## src/rtl/instr_fetch_stage_pkg.sv

```systemverilog
// instr_fetch_stage_pkg: shared core constants and the fetch-buffer entry type.
package instr_fetch_stage_pkg;
    localparam int XLEN = 32;
    localparam logic [XLEN-1:0] RESET_PC_DEFAULT = 32'h0000_0000;
    localparam logic [XLEN-1:0] NOP = 32'h0000_0000;
    typedef struct packed {
        logic [XLEN-1:0] instr;
        logic [XLEN-1:0] pc4;
    } fetch_entry_t;
    localparam fetch_entry_t BUBBLE = '{instr: NOP, pc4: '0};
endpackage

```

## src/rtl/instr_fetch_stage_fetch_fifo.sv

```systemverilog
// fetch_fifo: 2-entry buffer of {instr, pc+4} holding fetched words across decode stalls.
module fetch_fifo
    import instr_fetch_stage_pkg::*;
(
    input  logic              clk,
    input  logic              rst_n,
    input  logic              push,
    input  logic              pop,
    input  logic              clear,
    input  logic [2*XLEN-1:0] din,
    output logic [1:0]        count,
    output logic [2*XLEN-1:0] head
);
    logic [2*XLEN-1:0] mem [2];
    logic wp, rp;
    assign head = mem[rp];
    always_ff @(posedge clk or negedge rst_n) begin
        if (!rst_n) begin
            wp <= 1'b0;
            rp <= 1'b0;
            count <= 2'd0;
        end else if (clear) begin
            wp <= 1'b0;
            rp <= 1'b0;
            count <= 2'd0;
        end else begin
            wp <= wp ^ push;
            rp <= rp ^ pop;
            count <= count + {1'b0, push} - {1'b0, pop};
        end
    end
    always_ff @(posedge clk) begin
        if (push && !clear) mem[wp] <= din;
    end
endmodule

```

## src/rtl/instr_fetch_stage.sv

```systemverilog
// instr_fetch_stage: PC, instruction-memory requests, stall buffering and the IF/ID register.
module instr_fetch_stage
    import instr_fetch_stage_pkg::*;
#(
    parameter logic [XLEN-1:0] RESET_PC = RESET_PC_DEFAULT
) (
    input  logic            Clk,
    input  logic            Rst,
    input  logic            ID_stall,
    input  logic            redirect,
    input  logic [XLEN-1:0] redirect_target,
    output logic            imem_req,
    output logic [XLEN-1:0] imem_addr,
    input  logic            imem_gnt,
    input  logic [XLEN-1:0] imem_rdata,
    output logic [XLEN-1:0] IF_ID_Instruction,
    output logic [XLEN-1:0] IF_ID_PCPlus4,
    output logic            IF_ID_Valid
);
    logic [XLEN-1:0] pc, tag_pc;
    logic outstanding, squash;
    logic redirect_eff, accept, resp_v, push, pop, valid_next;
    logic [1:0] count, eff_count;
    fetch_entry_t head, resp, if_next;

    fetch_fifo u_fifo (
        .clk(Clk), .rst_n(Rst), .push(push), .pop(pop), .clear(redirect_eff),
        .din(resp), .count(count), .head(head)
    );

    // A redirect sees the FIFO as already cleared, so the target can be requested at once.
    always_comb begin
        redirect_eff = redirect & ~ID_stall;
        eff_count = redirect_eff ? 2'd0 : count;
        imem_req = (eff_count == 2'd0) | ((eff_count == 2'd1) & ~outstanding);
        imem_addr = redirect_eff ? {redirect_target[XLEN-1:2], 2'b00} : pc;
        accept = imem_req & imem_gnt;
        resp_v = outstanding & ~squash & ~redirect_eff;
        resp = '{instr: imem_rdata, pc4: tag_pc + 32'd4};
        pop = ~ID_stall & ~redirect_eff & (count != 2'd0);
        push = resp_v & ~((count == 2'd0) & ~ID_stall);
        if_next = redirect_eff ? BUBBLE : (count != 2'd0) ? head : resp_v ? resp : BUBBLE;
        valid_next = ~redirect_eff & ((count != 2'd0) | resp_v);
    end

    always_ff @(posedge Clk or negedge Rst) begin
        if (!Rst) begin
            pc <= RESET_PC;
            tag_pc <= '0;
            outstanding <= 1'b0;
            squash <= 1'b0;
            IF_ID_Valid <= 1'b0;
            IF_ID_Instruction <= NOP;
            IF_ID_PCPlus4 <= '0;
        end else begin
            pc <= accept ? imem_addr + 32'd4 : imem_addr;
            tag_pc <= accept ? imem_addr : tag_pc;
            outstanding <= accept;
            squash <= redirect_eff & ~accept;
            if (!ID_stall) begin
                IF_ID_Valid <= valid_next;
                IF_ID_Instruction <= if_next.instr;
                IF_ID_PCPlus4 <= if_next.pc4;
            end
        end
    end
endmodule

```

## config.mk

```make
export PLATFORM = ihp-sg13g2
export DESIGN_NAME = instr_fetch_stage
export DESIGN_NICKNAME = d
export VERILOG_FILES = /design/src/rtl/instr_fetch_stage_pkg.sv /design/src/rtl/instr_fetch_stage_fetch_fifo.sv /design/src/rtl/instr_fetch_stage.sv
export SDC_FILE = /design/constraint.sdc
export NUM_CORES = 1
export LEC_CHECK = 0
export ABC_AREA = 1
export BUFFER_PORTS_ARGS = -buffer_cell sg13g2_buf_2
export CORE_MARGIN = 20
export CORE_UTILIZATION = 45
export CTS_CLUSTER_SIZE = 8
export DETAILED_ROUTE_END_ITERATION = 10
export HOLD_SLACK_MARGIN = 0.1
export PLACE_DENSITY = 0.66
export SLEW_MARGIN = 10
export SYNTH_ARGS = -nofsm -noshare
export SYNTH_HDL_FRONTEND = slang
export SYNTH_SLANG_ARGS = --single-unit
```

## constraint.sdc

```tcl
create_clock -name Clk -period 4.51 [get_ports Clk]
set_clock_uncertainty 0.2 [all_clocks]
set_input_delay 0 -clock Clk [delete_from_list [all_inputs] [get_ports Clk]]
set_output_delay 0 -clock Clk [all_outputs]
set_load 0.01 [all_outputs]
```

==> results.json, run 1 <==
{
  "die_w_um": 260.1,
  "cp_num_buf_inv": 7,
  "drc_errors": 0,
  "status": "complete, no violations",
  "end_kind": "flip-flop",
  "yosys.area.top_type": "dfrbpq_1",
  "clock_latency_ns": 0.30,
  "rsz0062_at_grt": "false",
  "crit_start": "redirect",
  "vias_per_cell": 5.533,
  "ys_seq_area_share_pct": 59.08,
  "worstSetupPathType": "primary input to flip-flop",
  "die-area_mm2": 0.06768,
  "dp_hpwl_mm": 30.95,
  "hold_path_class": "flip-flop to flip-flop",
  "critPathSlowestCell": "dlygate4sd3_1",
  "wl_per_cell_um": 24.28,
  "cp.required_ns": 4.49,
  "fin_nets": 1850,
  "num_tap_cells": 0,
  "finalMaxSlewViolations": 0,
  "syn_to_final_growth_pct": 33.95,
  "cts_tree": "done",
  "max-cap-violations": 0,
  "ys_seq_elements": 263,
  "reg2reg_from": "u_fifo.count[1]",
  "worstHoldStart": "IF_ID_Instruction[11]",
  "tightest_slew_ns": 0.3358,
  "path_max_fanout": 6,
  "synth_comb_area_leader": "compound AO/OA/AOI/OAI gates",
  "yosys.area_share.simple_pct": 12.28,
  "clock.fmax_mhz": 247.8,
  "cpPeakStageDelay_ns": 0.41,
  "cts_inserted_buffers": 42,
  "crit_family": "buffers and inverters",
  "clk_root_buffer_cell": "buf_8",
  "synth_compound_area_share_pct": 14.42,
  "post-route-min-period_ns": 4.035,
  "vias": 9887,
  "grt_remaining_overflow": 0,
  "drt-pass1-iter-count": 4,
  "fin_ws_ns": 0.4750,
  "clock-sinks": 263,
  "drt_wl_total_mm": 43.40,
  "grt_max_degree": 9,
  "synth_area_leaders": "dfrbpq_1 59%, a21oi_1 5.9%, mux2_1 5.7%",
  "worstPathCellList": "dlygate4sd3_1 -> buf_2 -> inv_1 -> nor2_2 -> mux2_1 -> dlygate4sd3_1 -> nand2_2 -> nor2_2 -> nand2_2 -> nor2_2 -> nand2_2 -> nor2_2 -> dlygate4sd3_1 -> nand2_2 -> nor2_2 -> nand2_2 -> nor4_2 -> nand2_2 -> nor2_2 -> nand3_1 -> nor2_1 -> dlygate4sd3_1 -> xor2_1 -> dlygate4sd3_1",
  "io_buffer_count": 164,
  "relSlewSlack_pct": 86.61,
  "drv_fanout": 0,
  "initialDrtViolationCount": 438,
  "synth-xor-area-share_pct": 2.729,
  "grt_pass1_vias": 10376,
  "leakage_nw": 1372,
  "ioPinCount": 167,
  "core_mm2": 0.04737,
  "finalSetupTns_ns": 0,
  "mostFrequentLayoutCells": "263 x dfrbpq_1, 164 x buf_2, 163 x dlygate4sd3_1",
  "antenna_found_initial": 0,
  "synth_top_area_share_pct": 59.08,
  "cts.path.max_buffers": 3,
  "placementRows": 57,
  "synth_area_per_cell_um2": 17.63,
  "place_inst": 1572,
  "finalCritPeriodShare_pct": 89.47,
  "critPathLaunchType": "primary input",
  "mostFrequentLayoutCell": "dfrbpq_1",
  "setup_viol": 0,
  "initial_utilization_pct": 46.04,
  "grt_pass1_wl_mm": 68.46,
  "muxShareOfSynthArea_pct": 5.741,
  "clk_pin_slew_ns": 0.03,
  "pre_cts_ws_ns": 1.466,
  "ant_nets": 0,
  "htree_levels": 3,
  "drive_gt1_share_pct": 13.21,
  "netlist_instances": 1237,
  "synthFlopType": "dfrbpq_1",
  "layoutNonFillerInstCount": 1787,
  "fillers": 2306,
  "powerDensity_mw_per_mm2": 303.6,
  "place.gp.congestion": 0.5561,
  "worstPathArrival_ns": 4.02,
  "synth-warning-count": 1,
  "num_antenna_cells": 0,
  "irDropWorstVdd_mv": 2.941,
  "die_h_um": 260.1,
  "ys_types": 30,
  "track_usage_pct": 8.386,
  "netlist_area_mm2": 0.02181,
  "hold_viol": 0
}
==> Yosys cell counts, drive strengths merged (13+ instances only) <==
master,n
a21oi,141
a22oi,65
buf,77
dfrbpq,263
inv,119
mux2,69
nand2,103
nand2b,31
nor2,154
nor3,13
o21ai,128
xnor2,36
==> cells by family (layout without fill, tap and decap cells) <==
group,after synthesis,after routing
XOR/XNOR,41,41
AO/OA/AOI/OAI,334,334
multiplexers,69,69
buffers and inverters,196,619
flip-flops,263,263
other,1,128
AND/OR/NAND/NOR,333,333
==> per-layer routing <==
layer	GRT usage (%)	wire length (um)	vias up
Metal4	0.1019	913	0
Metal2	20.76	23090	4431
Metal3	13.44	19390	154
Metal5	0	0	-
Metal1	-	-	5302
==> worst paths after layout <==
check                      slack, ns               endpoint  cells past startpoint
max reg2reg                     0.61                 pc[28]                     22
min in group asynchronous       0.28                 pc[30]                      3
max                             0.48                 pc[28]                     24
min                              0.1  IF_ID_Instruction[11]                      2
max in group asynchronous       2.96              tag_pc[5]                      7
min reg2reg                      0.1  IF_ID_Instruction[11]                      2
==> worst reg2reg max path, delay by kind of cell, from the launching register on <==
| family | cells | stage delay (ns) |
|---|---|---|
| AOI/OAI and AO/OA | 1 | 0.08 |
| xor gates and xnor gates | 1 | 0.09 |
| buffers and inverters | 3 | 1.16 |
| DFF | 1 | 0.20 |
| and+or+nand+nor | 17 | 2.06 |
==> timing repair <==
| action | in CTS | in global routing |
|---|---|---|
| setup endpoints to repair | 0 | 1 |
| setup buffers | 0 | 2 |
| hold buffers | 164 | 0 |
| gates resized for setup | 0 | 1 |
| endpoints found under the hold margin | 200 | 0 |
==> power by group <==
part	internal, mW	total (mW)	switching, mW
Combinational	1.01	2.02	1.01
Sequential	4.41	4.71	0.305
Clock	1.43	2.13	0.703
==> layout make-up <==
class | instances | area (um^2) | share of cell area, %
clock inverters | 1 | 5.443 | 0.01863
flip-flops and latches | 263 | 12880 | 44.10
clock buffers | 49 | 2027 | 6.937
tie cells | 128 | 929.0 | 3.180
inverters | 119 | 649.6 | 2.223
multi-input cells | 777 | 7677 | 26.28
repair buffers | 450 | 5042 | 17.26
==> state kept, by name, summed over array words and instances (netlist names) <==
register and cells:
IF_ID_Valid 1, u_fifo.rp 1, pc 32, tag_pc 32, u_fifo.count 2, IF_ID_Instruction 32, outstanding 1, u_fifo.mem 128
squash 1, u_fifo.wp 1, IF_ID_PCPlus4 32
==> through the flow <==
| step | util, % | total power, mW | cell area, um^2 | hold WS (ns) |
|---|---|---|---|---|
| 2_1_floorplan | - | 5.856 | 22730 | -0.1441 |
| 3_3_place_gp | 51.73 | 6.457 | 24500 | -0.04294 |
| 3_5_place_dp | 51.73 | 6.514 | 24500 | -0.04176 |
| 4_1_cts | 61.67 | 8.885 | 29210 | 0.1002 |
| 5_1_grt | 61.68 | 9.282 | 29210 | 0.1071 |
| 6_report | 61.68 | 8.868 | 29210 | 0.09874 |
No activity file was read; power rests on OpenSTA's default activity.
==> run 2, diff against run 1 <==
--- a/config.mk
+++ b/config.mk
@@ -7,12 +7,14 @@
 export LEC_CHECK = 0
 export ABC_AREA = 1
 export BUFFER_PORTS_ARGS = -buffer_cell sg13g2_buf_2
+export CELL_PAD_IN_SITES_DETAIL_PLACEMENT = 1
+export CELL_PAD_IN_SITES_GLOBAL_PLACEMENT = 1
 export CORE_MARGIN = 20
-export CORE_UTILIZATION = 45
+export CORE_UTILIZATION = 42
 export CTS_CLUSTER_SIZE = 8
 export DETAILED_ROUTE_END_ITERATION = 10
 export HOLD_SLACK_MARGIN = 0.1
-export PLACE_DENSITY = 0.66
+export PLACE_DENSITY_LB_ADDON = 0.1
 export SLEW_MARGIN = 10
 export SYNTH_ARGS = -nofsm -noshare
 export SYNTH_HDL_FRONTEND = slang
==> constraint.sdc (replaced) <==
create_clock -name Clk -period 3.46 [get_ports Clk]
set_clock_uncertainty 0.2 [all_clocks]
set_input_delay 0 -clock Clk [delete_from_list [all_inputs] [get_ports Clk]]
set_output_delay 0 -clock Clk [all_outputs]
set_load 0.01 [all_outputs]
==> run 2 against run 1 <==
Sequential power grew 30%. Worst hold slack lost 0.0015 ns. Design area shrank 0.28%.
==> results.json, run 2 (same netlist as run 1, synthesis figures left out) <==
{
  "post-route-min-period_ns": 3.232,
  "path_max_fanout": 5,
  "core_mm2": 0.05074,
  "num_antenna_cells": 0,
  "clock_latency_ns": 0.30,
  "drt_wl_total_mm": 47.06,
  "finalMaxSlewViolations": 0,
  "end_kind": "flip-flop",
  "status": "complete, no violations",
  "antenna_found_initial": 0,
  "critPathLaunchType": "primary input",
  "reg2reg_from": "u_fifo.count[1]",
  "initial_utilization_pct": 42.98,
  "pre_cts_ws_ns": 0.5439,
  "swShare_pct": 23.12,
  "dp_hpwl_mm": 33.82,
  "regMostFlops": "u_fifo.mem",
  "num_tap_cells": 0,
  "max-cap-violations": 0,
  "die-area_mm2": 0.07176,
  "powerDensity_mw_per_mm2": 398.2,
  "cts_inserted_buffers": 42,
  "largest_register_ffs": 128,
  "cpPeakStageDelay_ns": 0.42,
  "track_usage_pct": 8.525,
  "crit_start": "redirect",
  "clk_root_buffer_cell": "buf_8",
  "vias_per_cell": 5.581,
  "fin_ws_ns": 0.2276,
  "drv_fanout": 0,
  "finalSetupTns_ns": 0,
  "internal_power_mw": 8.917,
  "grt_remaining_overflow": 0,
  "initialDrtViolationCount": 329,
  "ant_nets": 0,
  "fin_area_mm2": 0.02913,
  "finalCritPeriodShare_pct": 93.42,
  "hold_viol": 0,
  "place.gp.congestion": 0.5243,
  "leakage_nw": 1405,
  "grt_pass1_vias": 10844,
  "irDropWorstVdd_mv": 5.117,
  "die_h_um": 267.9,
  "relSlewSlack_pct": 81.50,
  "io_buffer_count": 164,
  "cts.repair.resized": 0,
  "drt-pass1-iter-count": 4,
  "grt_max_degree": 9,
  "worstSetupPathType": "primary input to flip-flop",
  "mostFrequentLayoutCells": "263 x dfrbpq_1, 167 x buf_2, 153 x dlygate4sd3_1",
  "worstPathArrival_ns": 3.20,
  "tightest_slew_ns": 0.4639,
  "grt_pass1_wl_mm": 73.52,
  "crit_family": "simple AND/OR/NAND/NOR gates",
  "place_area_mm2": 0.02454,
  "worstPathCellList": "dlygate4sd3_1 -> buf_2 -> inv_1 -> nor2_2 -> mux2_1 -> dlygate4sd3_1 -> nand2_2 -> nor2_2 -> nand2_2 -> nor2_2 -> nand2_2 -> nor2_2 -> nand2_2 -> nor2_2 -> nand2_2 -> nor4_2 -> nand2_2 -> nor2_2 -> nand3_1 -> nor2_1 -> dlygate4sd3_1 -> xor2_1",
  "syn_to_final_growth_pct": 33.58,
  "vias": 9978,
  "drc_errors": 0,
  "critPathSlowestCell": "dlygate4sd3_1",
  "ioPinCount": 167,
  "drive_gt1_share_pct": 13.31,
  "switchingPower_mw": 2.682,
  "setup_viol": 0,
  "cp.required_ns": 3.43,
  "mostFrequentLayoutCell": "dfrbpq_1",
  "die_w_um": 267.9,
  "clkPwrFrac_pct": 24.1,
  "placementRows": 59,
  "htree_levels": 3,
  "clk_pin_slew_ns": 0.03,
  "cts_tree": "done",
  "clock-sinks": 263,
  "clock.fmax_mhz": 309.4,
  "combPwrFrac_pct": 23.1,
  "worstHoldStart": "IF_ID_Instruction[8]",
  "fin_nets": 1851,
  "cp_num_buf_inv": 5,
  "pwr-share-seq_pct": 52.8,
  "cts.path.max_buffers": 3,
  "hold_path_class": "flip-flop to flip-flop",
  "wl_per_cell_um": 26.32
}
## run 2: worst min-delay path: stages, from the launching register on
cell      delay (ns)
dfrbpq_1        0.18
nand2_1         0.04
o21ai_1         0.04
## run 2: final cells by class
type	count	area [um^2]
clock buffers	49	2027
flip-flops and latches	263	12880
repair buffers	451	4964
inverters	119	649.6
clock inverters	1	5.443
tie cells	128	929.0
multi-input cells	777	7673
fillers	3215	21610
## run 2: routing by layer
layer,share of wire (%),global-route usage (%),wire length [um]
Metal3,43,13.32,20180
Metal5,0,0,0
Metal4,1.7,0.07766,813
Metal2,55,21.58,26060
## run 2: power groups by stage
stage / sequential [mW] / combinational [mW] / clock, mW
5_1_grt: 6.22 / 3.00 / 2.94
6_report: 6.13 / 2.68 / 2.80
3_5_place_dp: 6.17 / 2.38 / 0
3_3_place_gp: 6.14 / 2.34 / 0
4_1_cts: 6.13 / 2.69 / 2.83
2_1_floorplan: 6.12 / 1.51 / 0
## run 2: worst paths after layout
check	endpoint	slack [ns]	depth (start not counted)
hold / removal	IF_ID_Instruction[8]	0.1	2
hold reg to reg	IF_ID_Instruction[8]	0.1	2
max in group asynchronous	tag_pc[1]	2.08	6
setup reg to reg	pc[28]	0.40	20
min in group asynchronous	tag_pc[4]	0.21	3
setup / recovery	pc[28]	0.23	22
## run 2: repair_timing
action	4_1_cts	5_1_grt
setup endpoints to repair	0	4
endpoints found under the hold margin	202	0
hold buffers	153	0
setup buffers	0	8
## run 2: per-stage QoR
stage | total power [mW] | cells | util (%) | hold slack, ns
finish | 11.60 | 1788 | 57.41 | 0.09725
global route | 12.17 | 1788 | 57.41 | 0.1052
CTS | 11.65 | 1780 | 57.30 | 0.1002
detailed placement | 8.554 | 1577 | 48.37 | -0.02276
global placement | 8.480 | 1577 | 48.37 | -0.02482
floorplan | 7.634 | 1364 | - | -0.1441
==> run 3, diff against run 2 <==
--- a/config.mk
+++ b/config.mk
@@ -10,7 +10,7 @@
 export CELL_PAD_IN_SITES_DETAIL_PLACEMENT = 1
 export CELL_PAD_IN_SITES_GLOBAL_PLACEMENT = 1
 export CORE_MARGIN = 20
-export CORE_UTILIZATION = 42
+export CORE_UTILIZATION = 45
 export CTS_CLUSTER_SIZE = 8
 export DETAILED_ROUTE_END_ITERATION = 10
 export HOLD_SLACK_MARGIN = 0.1
==> constraint.sdc (replaced) <==
create_clock -name Clk -period 3.09 [get_ports Clk]
set_clock_uncertainty 0.2 [all_clocks]
set_input_delay 0 -clock Clk [delete_from_list [all_inputs] [get_ports Clk]]
set_output_delay 0 -clock Clk [all_outputs]
set_load 0.01 [all_outputs]
==> run 3 against run 2 <==
Non-clock buffer count up 3. Die area down 5.7%. Via count up 1.2%. Critical endpoint is now pc[18]. Combinational power up 11%. Global-route usage up 0.80 points. Critical path type unchanged. Flip-flop and latch count unchanged. Clock-buffer cell count unchanged.
==> results.json, run 3 (same netlist as run 1, synthesis figures left out) <==
{
  "drt_wl_total_mm": 49.06,
  "finalCritPeriodShare_pct": 92.84,
  "ioPinCount": 167,
  "ant_nets": 0,
  "finalMaxSlewViolations": 0,
  "powerDensity_mw_per_mm2": 446.3,
  "utilization_pct": 61.44,
  "drt-pass1-iter-count": 4,
  "hold_viol": 0,
  "drv_fanout": 0,
  "track_usage_pct": 9.330,
  "finalSetupTns_ns": 0,
  "clock.fmax_mhz": 348.6,
  "worstSetupPathType": "primary input to flip-flop",
  "grt_max_degree": 9,
  "mostFrequentLayoutCell": "dfrbpq_1",
  "tightest_slew_ns": 0.2871,
  "num_tap_cells": 0,
  "post-route-min-period_ns": 2.869,
  "placementRows": 57,
  "regMostFlops": "u_fifo.mem",
  "clock_latency_ns": 0.30,
  "num_antenna_cells": 0,
  "vias_per_cell": 5.640,
  "vias": 10102,
  "syn_to_final_growth_pct": 33.44,
  "dp_hpwl_mm": 34.95,
  "initialDrtViolationCount": 407,
  "metal3_length_mm": 20.29,
  "clock-sinks": 263,
  "swShare_pct": 23.52,
  "antenna_found_initial": 0,
  "internal_power_mw": 9.933,
  "fin_nets": 1854,
  "status": "complete, no violations",
  "critPathSlowestCell": "dlygate4sd3_1",
  "io_buffer_count": 164,
  "path_max_fanout": 6,
  "drive_gt1_share_pct": 13.51,
  "place.gp.congestion": 0.5522,
  "initial_utilization_pct": 46.04,
  "relSlewSlack_pct": 88.55,
  "mostFrequentLayoutCells": "263 x dfrbpq_1, 169 x buf_2, 146 x nor2_1, 146 x dlygate4sd3_1, 141 x a21oi_1",
  "irDropWorstVdd_mv": 9.594,
  "clk_root_buffer_cell": "buf_8",
  "clk_pin_slew_ns": 0.03,
  "clkPwrFrac_pct": 24.0,
  "worstPathCellList": "dlygate4sd3_1 -> buf_2 -> inv_1 -> nor2_2 -> buf_2 -> mux2_1 -> nand2_2 -> nor2_2 -> nand2_2 -> nor2_2 -> nand2_2 -> nor2_2 -> nand2_2 -> nor2_2 -> nand2_2 -> nor4_2 -> nand2_1 -> dlygate4sd3_1 -> a21oi_1 -> dlygate4sd3_1",
  "die-area_mm2": 0.06768,
  "rsz0062_at_grt": "false",
  "cts_inserted_buffers": 42,
  "max-cap-violations": 0,
  "pwr-share-seq_pct": 53.1,
  "end_kind": "flip-flop",
  "hold_path_class": "flip-flop to flip-flop",
  "worstPathArrival_ns": 2.85,
  "fillers": 2946,
  "switchingPower_mw": 3.055,
  "htree_levels": 3,
  "grt_pass1_wl_mm": 75.48,
  "cts_tree": "done",
  "cpPeakStageDelay_ns": 0.39,
  "leakage_nw": 1188,
  "grt_remaining_overflow": 0,
  "wl_per_cell_um": 27.39,
  "combPwrFrac_pct": 23.0,
  "largest_register_ffs": 128,
  "die_w_um": 260.1,
  "cts.path.max_buffers": 3,
  "setup_viol": 0,
  "core_mm2": 0.04737,
  "metal2_length_mm": 28.02,
  "drc_errors": 0,
  "wl_metal4_um": 754,
  "die_h_um": 260.1,
  "cp.required_ns": 3.07,
  "critPathLaunchType": "primary input",
  "grt_pass1_vias": 10831
}
[run 3: changes by cell type in the layout (fill, tap and decap cells not counted)]
cell           previous run  this run
and2_1                    3         2
nor3_1                    8         7
buf_1                   131       139
buf_2                   167       169
and2_2                    0         1
nor3_2                    5         6
dlygate4sd3_1           153       146
[run 3: worst paths after layout]
path	from	endpoint	slack [ns]	depth (start not counted)
max	redirect	pc[18]	0.22	20
min	IF_ID_Instruction[15]	IF_ID_Instruction[15]	0.09	2
max reg2reg	u_fifo.count[1]	pc[18]	0.27	18
min reg2reg	IF_ID_Instruction[15]	IF_ID_Instruction[15]	0.09	2
max in group asynchronous	Rst	IF_ID_Instruction[24]	1.82	5
min in group asynchronous	Rst	pc[11]	0.31	3
[run 3: final cells by class]
| type | count | area, um^2 | area share, % |
|---|---|---|---|
| Clock inverter | 1 | 5.443 | 0.01870 |
| Sequential cell | 263 | 12880 | 44.27 |
| Tie cell | 128 | 929.0 | 3.192 |
| Clock buffer | 49 | 2027 | 6.964 |
| Multi-Input combinational cell | 777 | 7682 | 26.40 |
| Inverter | 119 | 649.6 | 2.232 |
| Timing Repair Buffer | 454 | 4926 | 16.93 |
[run 3: metrics by stage]
step / std cells / power [mW] / cell area [um^2] / setup WS [ns] / hold WS (ns)
5_1_grt: 1791 / 13.60 / 29100 / 0.007653 / 0.1022
6_report: 1791 / 12.99 / 29100 / 0.2212 / 0.09171
3_5_place_dp: 1584 / 9.620 / 24590 / 0.3177 / -0.04118
3_3_place_gp: 1584 / 9.484 / 24590 / 0.4403 / -0.04275
4_1_cts: 1780 / 13.01 / 29010 / 0.09497 / 0.1009
2_1_floorplan: 1364 / 8.548 / 22730 / 0.7013 / -0.1441
[run 3: repair_timing]
item / in CTS / in global routing
endpoints found under the setup margin: 0 / 7
hold buffers: 146 / 0
setup buffers: 0 / 11
resized for setup: 0 / 6
endpoints found under the hold margin: 198 / 0
[run 3: worst max-delay path: cells and delay by family]
kind,cells,cell delay (ns)
simple gates,12,1.25
buf+inv,6,1.39
mux,1,0.15
compound gates,1,0.06
[run 3: layer usage]
layer / up-vias / share of wire (%) / track usage, %
Metal1: 5321 / - / -
Metal2: 4687 / 57 / 24.36
Metal4: 0 / 1.5 / 0.1910
Metal3: 94 / 41 / 13.90
Metal5: - / 0 / 0
[run 3: power groups by stage]
stage               registers (mW)  clock network, mW  logic, mW
finish                        6.89               3.12       2.98
global route                  7.00               3.27       3.33
CTS                           6.89               3.15       2.97
detailed placement            6.92                  0       2.70
global placement              6.88                  0       2.60
floorplan                     6.85                  0       1.69
